**config.mk**
```make
export PLATFORM = asap7
export DESIGN_NAME = alu_op_sequencer
export DESIGN_NICKNAME = d
export VERILOG_FILES = /design/src/rtl/alu_op_sequencer_pkg.sv /design/src/rtl/alu_op_sequencer.sv
export SDC_FILE = /design/constraint.sdc
export NUM_CORES = 1
export LEC_CHECK = 0
export BUFFER_PORTS_ARGS = -buffer_cell BUFx2_ASAP7_75t_R
export CORE_ASPECT_RATIO = 0.8
export CORE_MARGIN = 0.5
export CORE_UTILIZATION = 54
export CORNER = TC
export DETAILED_ROUTE_END_ITERATION = 6
export PLACE_DENSITY = 0.8
export SYNTH_ARGS = -nofsm -noshare
export SYNTH_HDL_FRONTEND = slang
export SYNTH_SLANG_ARGS = --single-unit
```
**constraint.sdc**
```tcl
# times in ps, capacitances in fF
create_clock -name clk -period 310 [get_ports clk]
set_input_delay 46.5 -clock clk [delete_from_list [all_inputs] [get_ports clk]]
set_output_delay 46.5 -clock clk [all_outputs]
set_load 3 [all_outputs]
```
**src/rtl/alu_op_sequencer_pkg.sv**
```systemverilog
// Shared types for alu_op_sequencer: command codes, ALU op encodings, FSM states.
// ALU_OP_SEQUENCER_SLTU_EN makes command 7 (SLTU) legal; otherwise it is rejected.
package alu_op_sequencer_pkg;

  typedef enum logic [2:0] {
    CMD_AND   = 3'd0,
    CMD_OR    = 3'd1,
    CMD_ADD   = 3'd2,
    CMD_SUB   = 3'd3,
    CMD_SLT   = 3'd4,
    CMD_ADD64 = 3'd5,
    CMD_SUB64 = 3'd6,
    CMD_SLTU  = 3'd7
  } cmd_e;

  localparam logic [1:0] ALU_OP_AND = 2'b00;
  localparam logic [1:0] ALU_OP_OR  = 2'b01;
  localparam logic [1:0] ALU_OP_ADD = 2'b10;

`ifdef ALU_OP_SEQUENCER_SLTU_EN
  localparam bit SLTU_EN = 1'b1;
`else
  localparam bit SLTU_EN = 1'b0;
`endif

  typedef enum logic [1:0] {
    ST_IDLE,
    ST_EXEC_LO,
    ST_EXEC_HI,
    ST_DONE
  } state_e;

  function automatic logic is_wide(cmd_e c);
    return (c == CMD_ADD64) || (c == CMD_SUB64);
  endfunction

  // Every command that needs a - b on its first pass.
  function automatic logic is_subtract(cmd_e c);
    return (c == CMD_SUB) || (c == CMD_SLT) || (c == CMD_SUB64) || (c == CMD_SLTU);
  endfunction

  function automatic logic is_legal(cmd_e c);
    return (c != CMD_SLTU) || SLTU_EN;
  endfunction

  function automatic logic [1:0] lo_pass_op(cmd_e c);
    case (c)
      CMD_AND: return ALU_OP_AND;
      CMD_OR:  return ALU_OP_OR;
      default: return ALU_OP_ADD;
    endcase
  endfunction

endpackage

```
**src/rtl/alu_op_sequencer.sv**
```systemverilog
// Command-side sequencer for a 32-bit combinational ALU: runs one or two ALU passes
// per request and returns the result on a valid/ready channel. Optional: ALU_OP_SEQUENCER_SLTU_EN.
module alu_op_sequencer
  import alu_op_sequencer_pkg::*;
#(
  parameter int CMD_W = 3
) (
  input  logic             clk,
  input  logic             reset,
  input  logic             req_valid,
  output logic             req_ready,
  input  logic [CMD_W-1:0] req_cmd,
  input  logic [31:0]      req_a_lo,
  input  logic [31:0]      req_b_lo,
  input  logic [31:0]      req_a_hi,
  input  logic [31:0]      req_b_hi,
  output logic             resp_valid,
  input  logic             resp_ready,
  output logic [31:0]      resp_lo,
  output logic [31:0]      resp_hi,
  output logic             resp_zero,
  output logic             resp_carry,
  output logic [31:0]      alu_in1,
  output logic [31:0]      alu_in2,
  output logic [1:0]       alu_op,
  output logic             alu_binvert,
  output logic             alu_cin,
  input  logic [31:0]      alu_out,
  input  logic             alu_zero,
  input  logic             alu_cout
);

  state_e      state_q, state_d;
  cmd_e        cmd_q;
  cmd_e        req_cmd_e;
  logic [31:0] a_hi_q, b_hi_q;

  logic        slt_ovf;
  logic        slt_bit;
  logic [31:0] lo_res;
  logic        lo_zero;
  logic        lo_carry;

  assign req_cmd_e = cmd_e'(req_cmd);

  // State register.
  always_ff @(posedge clk) begin
    if (reset) state_q <= ST_IDLE;
    else       state_q <= state_d;
  end

  // NOTE: every signal written here gets a default first, so no path leaves it
  // unassigned and no latch is inferred.
  always_comb begin
    state_d    = state_q;
    req_ready  = 1'b0;
    resp_valid = 1'b0;
    case (state_q)
      ST_IDLE: begin
        req_ready = !reset;
        if (req_valid) state_d = is_legal(req_cmd_e) ? ST_EXEC_LO : ST_DONE;
      end
      ST_EXEC_LO: state_d = is_wide(cmd_q) ? ST_EXEC_HI : ST_DONE;
      ST_EXEC_HI: state_d = ST_DONE;
      ST_DONE: begin
        resp_valid = 1'b1;
        if (resp_ready) state_d = ST_IDLE;
      end
      default: state_d = ST_IDLE;
    endcase
  end

  // First-pass result shaping. alu_in1/alu_in2 still hold a and b (uninverted),
  // so the signed-overflow term can be read straight from them.
  always_comb begin
    slt_ovf  = (alu_in1[31] != alu_in2[31]) && (alu_out[31] != alu_in1[31]);
    slt_bit  = alu_out[31] ^ slt_ovf;
    lo_res   = alu_out;
    lo_zero  = alu_zero;
    lo_carry = alu_cout;
    case (cmd_q)
      CMD_AND, CMD_OR: lo_carry = 1'b0;
      CMD_SLT: begin
        lo_res  = {31'b0, slt_bit};
        lo_zero = ~slt_bit;
      end
`ifdef ALU_OP_SEQUENCER_SLTU_EN
      CMD_SLTU: begin
        lo_res  = {31'b0, ~alu_cout};
        lo_zero = alu_cout;
      end
`endif
      default: ;
    endcase
  end

  // NOTE: sequential state uses non-blocking assignments only, so every register
  // samples pre-edge values regardless of statement order.
  // NOTE: every register here is reset; there is no memory array that would be
  // left out of the reset.
  always_ff @(posedge clk) begin
    if (reset) begin
      cmd_q       <= CMD_AND;
      a_hi_q      <= '0;
      b_hi_q      <= '0;
      alu_in1     <= '0;
      alu_in2     <= '0;
      alu_op      <= ALU_OP_AND;
      alu_binvert <= 1'b0;
      alu_cin     <= 1'b0;
      resp_lo     <= '0;
      resp_hi     <= '0;
      resp_zero   <= 1'b0;
      resp_carry  <= 1'b0;
    end else begin
      case (state_q)
        ST_IDLE: begin
          if (req_valid) begin
            cmd_q  <= req_cmd_e;
            a_hi_q <= req_a_hi;
            b_hi_q <= req_b_hi;
            if (is_legal(req_cmd_e)) begin
              alu_in1     <= req_a_lo;
              alu_in2     <= req_b_lo;
              alu_op      <= lo_pass_op(req_cmd_e);
              alu_binvert <= is_subtract(req_cmd_e);
              alu_cin     <= is_subtract(req_cmd_e);
            end else begin
              // Illegal command: answer immediately with an all-zero result.
              resp_lo    <= '0;
              resp_hi    <= '0;
              resp_zero  <= 1'b1;
              resp_carry <= 1'b0;
            end
          end
        end
        ST_EXEC_LO: begin
          resp_lo    <= lo_res;
          resp_hi    <= '0;
          resp_zero  <= lo_zero;
          resp_carry <= lo_carry;
          if (is_wide(cmd_q)) begin
            // High pass chains the low Cout through Cin; binvert must stay 0
            // because the ALU would force Cin to 1, so SUB64 inverts B here.
            alu_in1     <= a_hi_q;
            alu_in2     <= (cmd_q == CMD_SUB64) ? ~b_hi_q : b_hi_q;
            alu_op      <= ALU_OP_ADD;
            alu_binvert <= 1'b0;
            alu_cin     <= alu_cout;
          end
        end
        ST_EXEC_HI: begin
          resp_hi    <= alu_out;
          resp_zero  <= resp_zero && alu_zero;
          resp_carry <= alu_cout;
        end
        default: ;
      endcase
    end
  end

endmodule

```
==> results of run 1 <==
## worst min-delay path by stage
stage                                         from                       end  slack, ps  depth (start not counted)
after detailed placement   alu_in1[0]$_SDFFE_PP0P_   alu_in1[0]$_SDFFE_PP0P_         58                          1
final                                     alu_cout      alu_cin$_SDFFE_PP0P_          5                          4
after global routing                  req_b_hi[27]   b_hi_q[27]$_SDFFE_PP0P_        0.2                          3
after floorplan                           alu_zero    resp_zero$_SDFFE_PP0P_         55                          2
after CTS                              req_b_hi[4]    b_hi_q[4]$_SDFFE_PP0P_       0.02                          3
after global placement    alu_in1[31]$_SDFFE_PP0P_  alu_in1[31]$_SDFFE_PP0P_         58                          1
## layer usage
metal  track usage  vias up
M3           0.280     1112
M2           0.336     6457
M1               -     4777
M6               0        0
M5          0.0384        0
M4          0.0395      204
M7               0        -
## cell families (layout without fill, tap and decap cells)
| family | count (synthesis) | after routing | share of synthesized area |
|---|---|---|---|
| xor+xnor | 2 | 2 | 0.00230 |
| compound gates | 376 | 376 | 0.336 |
| fa+ha+maj | 1 | 1 | 0.000901 |
| buf+inv | 292 | 765 | 0.117 |
| simple gates | 222 | 222 | 0.138 |
| flops | 203 | 203 | 0.407 |
## worst max-delay path, delay by kind of cell (launching register included)
kind,cells,cell delay [ps]
AO/OA/AOI/OAI,1,46
buffers and inverters,3,114
flip-flops,1,60
AND/OR/NAND/NOR,2,57
## sequential cells by signal, summed over array words and instances, names as in the netlist
name	flops
alu_op	2
state_q	2
alu_cin	1
resp_carry	1
a_hi_q	32
alu_in1	32
alu_in2	32
resp_zero	1
resp_hi	32
b_hi_q	32
alu_binvert	1
resp_lo	32
cmd_q	3
## cells in the mapped netlist, types with 2 or more instances
| master | instances |
|---|---|
| OA21x2 | 70 |
| AO31x2 | 34 |
| AND3x1 | 2 |
| INVx1 | 175 |
| NOR2x1 | 4 |
| OR3x1 | 38 |
| NAND2x1 | 39 |
| OR4x1 | 33 |
| AND2x2 | 99 |
| AND4x1 | 2 |
| AOI211x1 | 34 |
| OAI21x1 | 34 |
| AOI21x1 | 2 |
| OR2x2 | 3 |
| BUFx12f | 3 |
| BUFx3 | 8 |
| BUFx2 | 103 |
| OA211x2 | 103 |
| DFFHQNx1 | 203 |
| AO32x1 | 95 |
## area by class of cell
cell class	instances	area, sq um
fillers	1214	79.0
inverters	176	7.77
multi-input cells	601	69.5
repair buffers	546	41.8
clock buffers	43	6.40
flip-flops and latches	203	59.2
well taps	108	3.15
## per-stage QoR
stage / hold WS (ps) / instance area (sq um) / setup TNS (ps) / power (mW)
finish: 4.92 / 188 / 0 / 2.22
CTS: 0.0199 / 187 / 0 / 2.21
global placement: 58.3 / 166 / 0 / 1.52
floorplan: 55.2 / 146 / 0 / 1.40
detailed placement: 58.1 / 166 / 0 / 1.53
global route: 0.229 / 188 / -6.04 / 2.28
## report_power, final
part	internal, mW	switching, mW	total [mW]
sequential	0.893	0.0375	0.931
clock	0.383	0.277	0.660
combinational	0.302	0.331	0.633
## timing repair
item	4_1_cts	5_1_grt
pin swaps	1	1
cloned	1	0
resized for setup	10	5
endpoints found under the setup margin	1	28
endpoints found under the hold margin	187	8
setup buffers	3	1
hold buffers	190	8
==> metrics.md, run 1 <==
| Metric | Value |
|---|---|
| Dpl ws | 12.1 ps |
| First-pass GRT wire length | 5.65 mm |
| Startpoint Class | register |
| Total I/O pin count | 305 |
| Routed vias | approximately 13,000 |
| Worst setup path endpoint | resp_lo[11]$_SDFFE_PP0P_ |
| Routed Antenna Nets | 0 |
| Synth area leader | DFFHQNx1 |
| Number of clock sinks | approximately 200 |
| CTS clk-pin slew, worst paths | 15 ps |
| Status | completed |
| Die height | 15.7 um |
| Top cell type's share of synthesized area | 0.407 |
| Crit path required time | 397 ps |
| Sequential fraction of the synthesis area | 0.407 |
| CTS Root Buffer Type | BUFx4 |
| Worst r2r dst | resp_lo[11]$_SDFFE_PP0P_ |
| Non-filler cells, final | 1,677 |
| M3 WL | 1.71 mm |
| GPL Wtd Cong | between 0.5 and 0.6 |
| Arrival @ worst endpoint | 390 ps |
| Share of cells above drive strength 1 | 0.579 |
| Final core occ | 0.704 |
| Worst relative slew slack | 0.422 |
| Skew-Pair Late Insertion Delay | 95 ps |
| Largest net degree at the start of global routing | 68 |
| Pre-antenna DRT Iters | 4 |
| Critical path launch point | cmd_q[1]$_SDFFE_PP0P_ |
| Warnings from Yosys | 1 |
| CP Capture Type | register |
| Max Cap Viol | 0 |
| # nets final | 1,722 |
| Critical-path top delay cell | DFFHQNx1 |
| Dpl cells | about 1,400 |
| Netlist cell types | 32 |
| Async SR Flop Fraction | 0 |
| Most common cell after layout, fill and taps aside | BUFx2 |
| Mapped Area | approximately 150 sq um |
| M2 wire length | 1.28 mm |
| Clk buf depth | 3 |
| Slew @ Worst Pin | around 190 ps |
| RSZ-0062 raised after global routing | true |
| Hpwl dp | approximately 2.3 mm |
| Drt via density | 7.48 |
| Endpoints failing setup | 0 |
| Commonest cells after routing, fill and taps aside | 510 x BUFx2, 201 x DFFHQNx1, 172 x INVx1, 103 x OA211x2, 99 x AND2x2 |
| Synth Instances | 1,096 |
| Ratio of final minimum period to clock period | 0.978 |
| Clock skew | 6.59 ps |
| Fin. max-slew vios | 0 |
| H-tree depth | 1 |
| CORE AREA | 267 sq um |
| Die area | slightly above 300 sq um |
| Setup slack after layout | just under 7 ps |
| Initial Utilization | 0.545 |
| Antenna Cells | 0 |
| Post-Route WL | 3.67 mm |
| All-layer global routing usage | 0.142 |
| Initial DRC count | 339 |
| Setup CP Type | register to register |
| GRT overflow | 0 |
| Reg2Reg Depth | 6 |
| Min-Delay Path Class | primary input to register |
| Post-synthesis average cell area | 0.133 sq um |
| Synth top area cells | DFFHQNx1 41%, OA211x2 8.3%, AO32x1 7.6%, AND2x2 5.9%, AO31x2 5.4% |
| Area growth from synthesis to layout | 29.1% |
| Ys flop type | DFFHQNx1 |
| Seq cells post-synth | about 200 |
| Vias in the first global route | ~12,000 |
| Final min period | 303 ps |
| P_leak | ~170 nW |
| CTS tree | done |
| Cts bufs inserted | 25 |
| R2R setup slack | 7 ps |
| Maximum clock rate | 3300 MHz |
| PwrDens | 11,800 nW/um^2 |
| CP Max Fanout | 36 |
| Highest Signal Layer | M5 |
| Die X | between 15 and 20 um |
| R2r startpoint | cmd_q[1]$_SDFFE_PP0P_ |
| Worst path max stage delay | 60 ps |
| M4 WL | 521 um |
| WL per Instance | 2.19 um |
| Port Buf Inserts | 304 |
| Syn nets | ~1,300 |
| Row count | 54 |
| Cell Chain, Critical Path | BUFx6f, INVx2, OR3x1, BUFx3, AO32x1, AND2x2 |
| Final Hold Violating Endpoints | 0 |
| Drc violations | 0 |
| VDD IR max | 3.36 mV |
(Power assumes the default switching activity.)
==> run 2, diff against run 1 <==
--- a/config.mk
+++ b/config.mk
@@ -8,10 +8,10 @@
 export BUFFER_PORTS_ARGS = -buffer_cell BUFx2_ASAP7_75t_R
 export CORE_ASPECT_RATIO = 0.8
 export CORE_MARGIN = 0.5
-export CORE_UTILIZATION = 54
+export CORE_UTILIZATION = 49
 export CORNER = TC
 export DETAILED_ROUTE_END_ITERATION = 6
-export PLACE_DENSITY = 0.8
+export PLACE_DENSITY = 0.77
 export SYNTH_ARGS = -nofsm -noshare
 export SYNTH_HDL_FRONTEND = slang
 export SYNTH_SLANG_ARGS = --single-unit
==> constraint.sdc (replaced) <==
# times in ps, capacitances in fF
create_clock -name clk -period 275 [get_ports clk]
set_input_delay 41.25 -clock clk [delete_from_list [all_inputs] [get_ports clk]]
set_output_delay 41.25 -clock clk [all_outputs]
set_load 3 [all_outputs]
==> metrics.md, run 2 (synthesis results as in run 1) <==
| Metric | Value |
|---|---|
| # nets final | 1,779 (+3.3%) |
| Final Total Pwr | 2.47 mW (+11%) |
| Share of cells above drive strength 1 | 0.594 (+0.0146) |
| Die X | 20.3 um (+4.7%) |
| Cts bufs inserted | 24 (-4.0%) |
| Maximum clock rate | 3150 MHz (-4.6%) |
| Port Buf Inserts | 304 (unchanged) |
| WL per Instance | 2.16 um (-1.2%) |
| CP Max Fanout | 67 (+86%) |
| Fin. max-slew vios | 0 (unchanged) |
| Routed Antenna Nets | 0 (unchanged) |
| Setup TNS | -1181 ps (-1181 ps) |
| Clock skew | 6.95 ps (+0.362 ps) |
| CTS clk-pin slew, worst paths | 16 ps (about the same) |
| PwrDens | 12,900 nW/um^2 (+8.9%) |
| Max Cap Viol | 0 (unchanged) |
| Drt via density | 7.41 (-1.0%) |
| Arrival @ worst endpoint | 396 ps (+6 ps) |
| Dpl ws | 10.4 ps (-1.70 ps) |
| VDD IR max | 4.35 mV (+30%) |
| Row count | 56 (+3.7%) |
| Final Hold Violating Endpoints | 0 (unchanged) |
| GRT overflow | 0 (unchanged) |
| Die area | 333 sq um (+9.6%) |
| Storage cell area | 59.2 sq um (unchanged) |
| Drc violations | 0 (unchanged) |
| Crit path buffers/inverters | 4 (+1) |
| Endpoints failing setup | 46 (+46) |
| Delay-heaviest family, CP | buffers and inverters |
| CORE AREA | 291 sq um (+8.9%) |
| All-layer global routing usage | 0.130 (-0.0122) |
| Cell Chain, Critical Path | BUFx6f, BUFx3, INVx2, BUFx10, OAI21x1, OA211x2, AOI211x1 |
| CP Capture Type | register |
| Setup slack after layout | -42.6 ps (-49.5 ps) |
| Largest net degree at the start of global routing | 68 (unchanged) |
| Area after DPL | 167 sq um (+0.39%) |
| Critical-path top delay cell | DFFHQNx1 |
| Initial Utilization | 0.501 (-0.0446) |
| Hpwl dp | 2.31 mm (+1.9%) |
| Skew-Pair Late Insertion Delay | 96 ps (about the same) |
| Dpl cells | 1,437 (+0.42%) |
| Fin Hold WS | 3.56 ps (-1.37 ps) |
| Clk buf depth | 3 (unchanged) |
| Status | complete, but fails checks |
| Fillers | 1,308 (+7.7%) |
| Failing checks | setup timing |
| Ratio of final minimum period to clock period | 1.15 (+0.177) |
| P_sw | 0.729 mW (+13%) |
| Commonest cells after routing, fill and taps aside | 559 x BUFx2, 201 x DFFHQNx1, 171 x INVx1, 103 x OA211x2, 98 x AND2x2 |
| Setup CP Type | register to register |
| RSZ-0062 raised after global routing | true |
| Antenna Cells | 0 (unchanged) |
| Final min period | 318 ps (+14.5 ps) |
| GPL Wtd Cong | 0.557 (-6.3%) |
| Crit path required time | 353 ps (-44 ps) |
| Cell area after layout | 192 sq um (+2.1%) |
| Gate power share | 0.295 (+0.010) |
| H-tree depth | 1 (unchanged) |
| Routed vias | 12,853 (+2.4%) |
| Vias in the first global route | 11,735 (+0.19%) |
| CTS tree | done |
| Area growth from synthesis to layout | 31.8% |
| Initial DRC count | 335 (-1.2%) |
| First-pass GRT wire length | 5.69 mm (+0.67%) |
| Worst relative slew slack | 0.337 (-0.0843) |
| Sequential Power Share | 0.424 (+0.005) |
| Number of clock sinks | 203 (unchanged) |
| Most common cell after layout, fill and taps aside | BUFx2 |
| Pre-antenna DRT Iters | 4 (unchanged) |
| P_leak | 172 nW (+2.4%) |
| Internal power | 1.74 mW (+11%) |
| Post-Route WL | 3.75 mm (+2.3%) |
| CTS Root Buffer Type | BUFx4 |
| Die height | 16.4 um (+4.7%) |
| Total I/O pin count | 305 (unchanged) |
| Switching part of the total | 0.295 (+0.00452) |
| Area of the multi-input gates | 69.5 sq um (about the same) |
| Startpoint Class | register |
| Clock power frac | 0.281 (-0.016) |
| Min-Delay Path Class | primary input to register |
| Slew @ Worst Pin | 212 ps (+27.0 ps) |
| Final core occ | 0.660 (-0.0439) |
| Non-filler cells, final | 1,735 (+3.5%) |
| Worst path max stage delay | 56 ps (-4 ps) |
==> run 2: worst reg2reg max path, stage by stage (launching register included) <==
cell and delay, ps:
DFFHQNx1 56, BUFx6f 24, BUFx3 25, INVx2 14
BUFx10 28, OAI21x1 91, OA211x2 47, AOI211x1 15
==> run 2: worst paths after layout <==
check / slack (ps) / endpoint / cells past startpoint / from
hold / removal: 4 / alu_in1[25]$_SDFFE_PP0P_ / 5 / req_a_lo[25]
hold reg to reg: 58 / alu_in1[10]$_SDFFE_PP0P_ / 1 / alu_in1[10]$_SDFFE_PP0P_
setup / recovery: -43 / alu_in1[6]$_SDFFE_PP0P_ / 7 / state_q[1]$_SDFFE_PP0P_
setup reg to reg: -43 / alu_in1[6]$_SDFFE_PP0P_ / 7 / state_q[1]$_SDFFE_PP0P_
==> run 2: power by group through the flow <==
| stage | logic [mW] | registers, mW | clock network (mW) |
|---|---|---|---|
| 3_5_place_dp | 0.652 | 1.08 | 0 |
| 5_1_grt | 0.759 | 1.05 | 0.725 |
| 3_3_place_gp | 0.649 | 1.08 | 0 |
| 6_report | 0.729 | 1.05 | 0.696 |
| 2_1_floorplan | 0.507 | 1.07 | 0 |
| 4_1_cts | 0.710 | 1.05 | 0.697 |
==> run 2: area by class of cell <==
type / count / area share
multi-input cells: 601 / 0.362
repair buffers: 604 / 0.241
flip-flops and latches: 203 / 0.309
clock inverters: 1 / 0.000380
clock buffers: 38 / 0.0298
well taps: 112 / 0.0170
inverters: 176 / 0.0406
==> run 2: timing repair <==
action,4_1_cts,5_1_grt
resized for setup,6,4
hold endpoints to repair,198,46
setup endpoints to repair,2,83
setup buffers,5,2
hold buffers,206,46
pin swaps,2,10
==> run 2: metal layers <==
layer	wire length [um]	share of wire	vias to the layer above	GRT usage
M1	-	-	4887	-
M2	1320	0.35	6649	0.316
M3	1710	0.46	1109	0.253
M4	558	0.15	204	0.0387
M5	159	0.042	2	0.0297
M6	0	0	2	0
M7	1	0.00027	-	0
==> run 3, diff against run 2 <==
--- a/config.mk
+++ b/config.mk
@@ -5,13 +5,13 @@
 export SDC_FILE = /design/constraint.sdc
 export NUM_CORES = 1
 export LEC_CHECK = 0
-export BUFFER_PORTS_ARGS = -buffer_cell BUFx2_ASAP7_75t_R
 export CORE_ASPECT_RATIO = 0.8
 export CORE_MARGIN = 0.5
-export CORE_UTILIZATION = 49
+export CORE_UTILIZATION = 57
 export CORNER = TC
 export DETAILED_ROUTE_END_ITERATION = 6
-export PLACE_DENSITY = 0.77
+export DONT_BUFFER_PORTS = 1
+export PLACE_DENSITY = 0.76
 export SYNTH_ARGS = -nofsm -noshare
 export SYNTH_HDL_FRONTEND = slang
 export SYNTH_SLANG_ARGS = --single-unit
==> metrics.md, run 3 (synthesis results as in run 1) <==
| Metric | Value |
|---|---|
| Antenna Cells | 0 (unchanged) |
| Arrival @ worst endpoint | 389 ps (-6 ps) |
| CORE AREA | 250 sq um (-14%) |
| Startpoint Class | primary input |
| CTS tree | done |
| Share of cells above drive strength 1 | 0.563 (-0.0308) |
| Largest net degree at the start of global routing | 79 (+16%) |
| Commonest cells after routing, fill and taps aside | 423 x BUFx2, 201 x DFFHQNx1, 170 x INVx1, 103 x OA211x2, 98 x AND2x2 |
| CTS clk-pin slew, worst paths | 16 ps (about the same) |
| Die X | 18.9 um (-6.9%) |
| Ratio of final minimum period to clock period | 1.10 (-0.0521) |
| Routed vias | 12,765 (-0.68%) |
| Cell Chain, Critical Path | BUFx2, INVx3, BUFx24, OA211x2 |
| All-layer global routing usage | 0.145 (+0.0147) |
| Area growth from synthesis to layout | 26.0% |
| GPL Wtd Cong | 0.569 (+2.1%) |
| Final core occ | 0.733 (+0.0733) |
| Fillers | 1,046 (-20%) |
| Setup slack after layout | -28.3 ps (+14.3 ps) |
| Row count | 52 (-7.1%) |
| # nets final | 1,650 (-7.3%) |
| Hpwl dp | 2.15 mm (-6.8%) |
| Post-Route WL | 3.97 mm (+5.7%) |
| Initial DRC count | 405 (+21%) |
| Clk buf depth | 3 (unchanged) |
| Max Cap Viol | 0 (unchanged) |
| Critical-path top delay cell | BUFx2 |
| PwrDens | 13,400 nW/um^2 (+4.0%) |
| Status | complete, but fails checks |
| GRT overflow | 0 (unchanged) |
| Maximum clock rate | 3300 MHz (+4.7%) |
| Die height | 15.3 um (-6.8%) |
| Fin. max-slew vios | 0 (unchanged) |
| P_leak | 163 nW (-5.7%) |
| Die area | 289 sq um (-13%) |
| Drt via density | 7.98 (+7.8%) |
| Initial Utilization | 0.582 (+0.0810) |
| Final Hold Violating Endpoints | 0 (unchanged) |
| Slew @ Worst Pin | 247 ps (+34.9 ps) |
| Setup CP Type | primary input to register |
| CP Max Fanout | 78 (+16%) |
| WL per Instance | 2.48 um (+15%) |
| Pre-antenna DRT Iters | 6 (+2) |
| Total I/O pin count | 305 (unchanged) |
| Failing checks | setup timing |
| Final Total Pwr | 2.46 mW (-0.54%) |
| First-pass GRT wire length | 5.46 mm (-4.0%) |
| CP Capture Type | register |
| Port Buf Inserts | 0 (-100%) |
| Endpoints failing setup | 107 (+130%) |
| Drc violations | 0 (unchanged) |
| H-tree depth | 1 (unchanged) |
| Final min period | 303 ps (-14.3 ps) |
| Number of clock sinks | 203 (unchanged) |
| Vias in the first global route | 10,837 (-7.7%) |
| Min-Delay Path Class | primary input to register |
| Clock skew | 8.02 ps (+1.07 ps) |
| Worst relative slew slack | 0.228 (-0.109) |
| VDD IR max | 3.36 mV (-23%) |
| Skew-Pair Late Insertion Delay | 96 ps (about the same) |
| RSZ-0062 raised after global routing | true |
| Worst path max stage delay | 87 ps (+31 ps) |
| Most common cell after layout, fill and taps aside | BUFx2 |
| Crit path required time | 361 ps (+8 ps) |
| CTS Root Buffer Type | BUFx4 |
| Routed Antenna Nets | 0 (unchanged) |
| Cts bufs inserted | 25 (+4.2%) |
-- run 3: cell types whose count changed in the layout (fill, tap and decap cells not counted), moves of 4 or more --
cell	previous run	this run
BUFx2	559	423
BUFx4	3	7
BUFx4f	6	1
BUFx6f	16	23
-- run 3: metrics by stage --
step           instances  TNS (ps)  cell area, sq um  hold WS, ps  setup slack (ps)
3_5_place_dp        1130     -27.3               145         48.3             -5.29
5_1_grt             1599      -802               183       -0.718             -23.2
4_1_cts             1414      -154               169        -29.0             -15.5
2_1_floorplan       1096         0               146         50.0              22.9
3_3_place_gp        1130     -3.09               145         48.2             -3.09
6_report            1599      -786               183         3.70             -28.3
-- run 3: final cells by class --
type                            instances  area (sq um)  area share
Clock inverter                          1         0.102    0.000556
Sequential cell                       203          59.2       0.323
Clock buffer                           40          5.69      0.0310
Multi-Input combinational cell        601          69.9       0.381
Tap cell                              104          3.03      0.0165
Timing Repair Buffer                  474          37.7       0.206
Inverter                              176          7.81      0.0426
-- run 3: timing repair --
| action | in CTS | in global routing |
|---|---|---|
| setup buffers | 7 | 5 |
| setup endpoints to repair | 59 | 114 |
| endpoints found under the hold margin | 203 | 119 |
| gates cloned | 1 | 6 |
| pin swaps | 0 | 4 |
| resized for setup | 14 | 26 |
| hold buffers | 236 | 175 |
-- run 3: where the power goes --
group,leakage [nW],switching (mW),internal [mW],total [mW]
registers,45.6,0.0446,1.01,1.05
logic,110,0.380,0.335,0.715
clock network,7.55,0.312,0.382,0.694
total,163,0.736,1.72,2.46
-- run 3: critical path: cells and delay by family --
kind / cells / cell delay, ps
AOI/OAI and AO/OA: 1 / 63
buffers and inverters: 3 / 224
-- run 3: layer usage --
metal | part of all wire | routed length, um | global-route usage
M7 | 0 | 0 | 0
M6 | 0 | 0 | 0
M5 | 0.049 | 195 | 0.0368
M4 | 0.17 | 659 | 0.0600
M3 | 0.47 | 1860 | 0.278
M2 | 0.32 | 1260 | 0.335
-- run 3: worst paths after layout --
check | startpoint | end | slack (ps) | depth (start not counted)
worst min register to register | alu_in1[31]$_SDFFE_PP0P_ | alu_in1[31]$_SDFFE_PP0P_ | 58 | 1
worst max-delay path | reset | a_hi_q[26]$_SDFFE_PP0P_ | -28 | 4
worst max register to register | state_q[0]$_SDFFE_PP0P_ | alu_in1[4]$_SDFFE_PP0P_ | -19 | 6
worst min-delay path | req_b_lo[8] | alu_in2[8]$_SDFFE_PP0P_ | 4 | 4
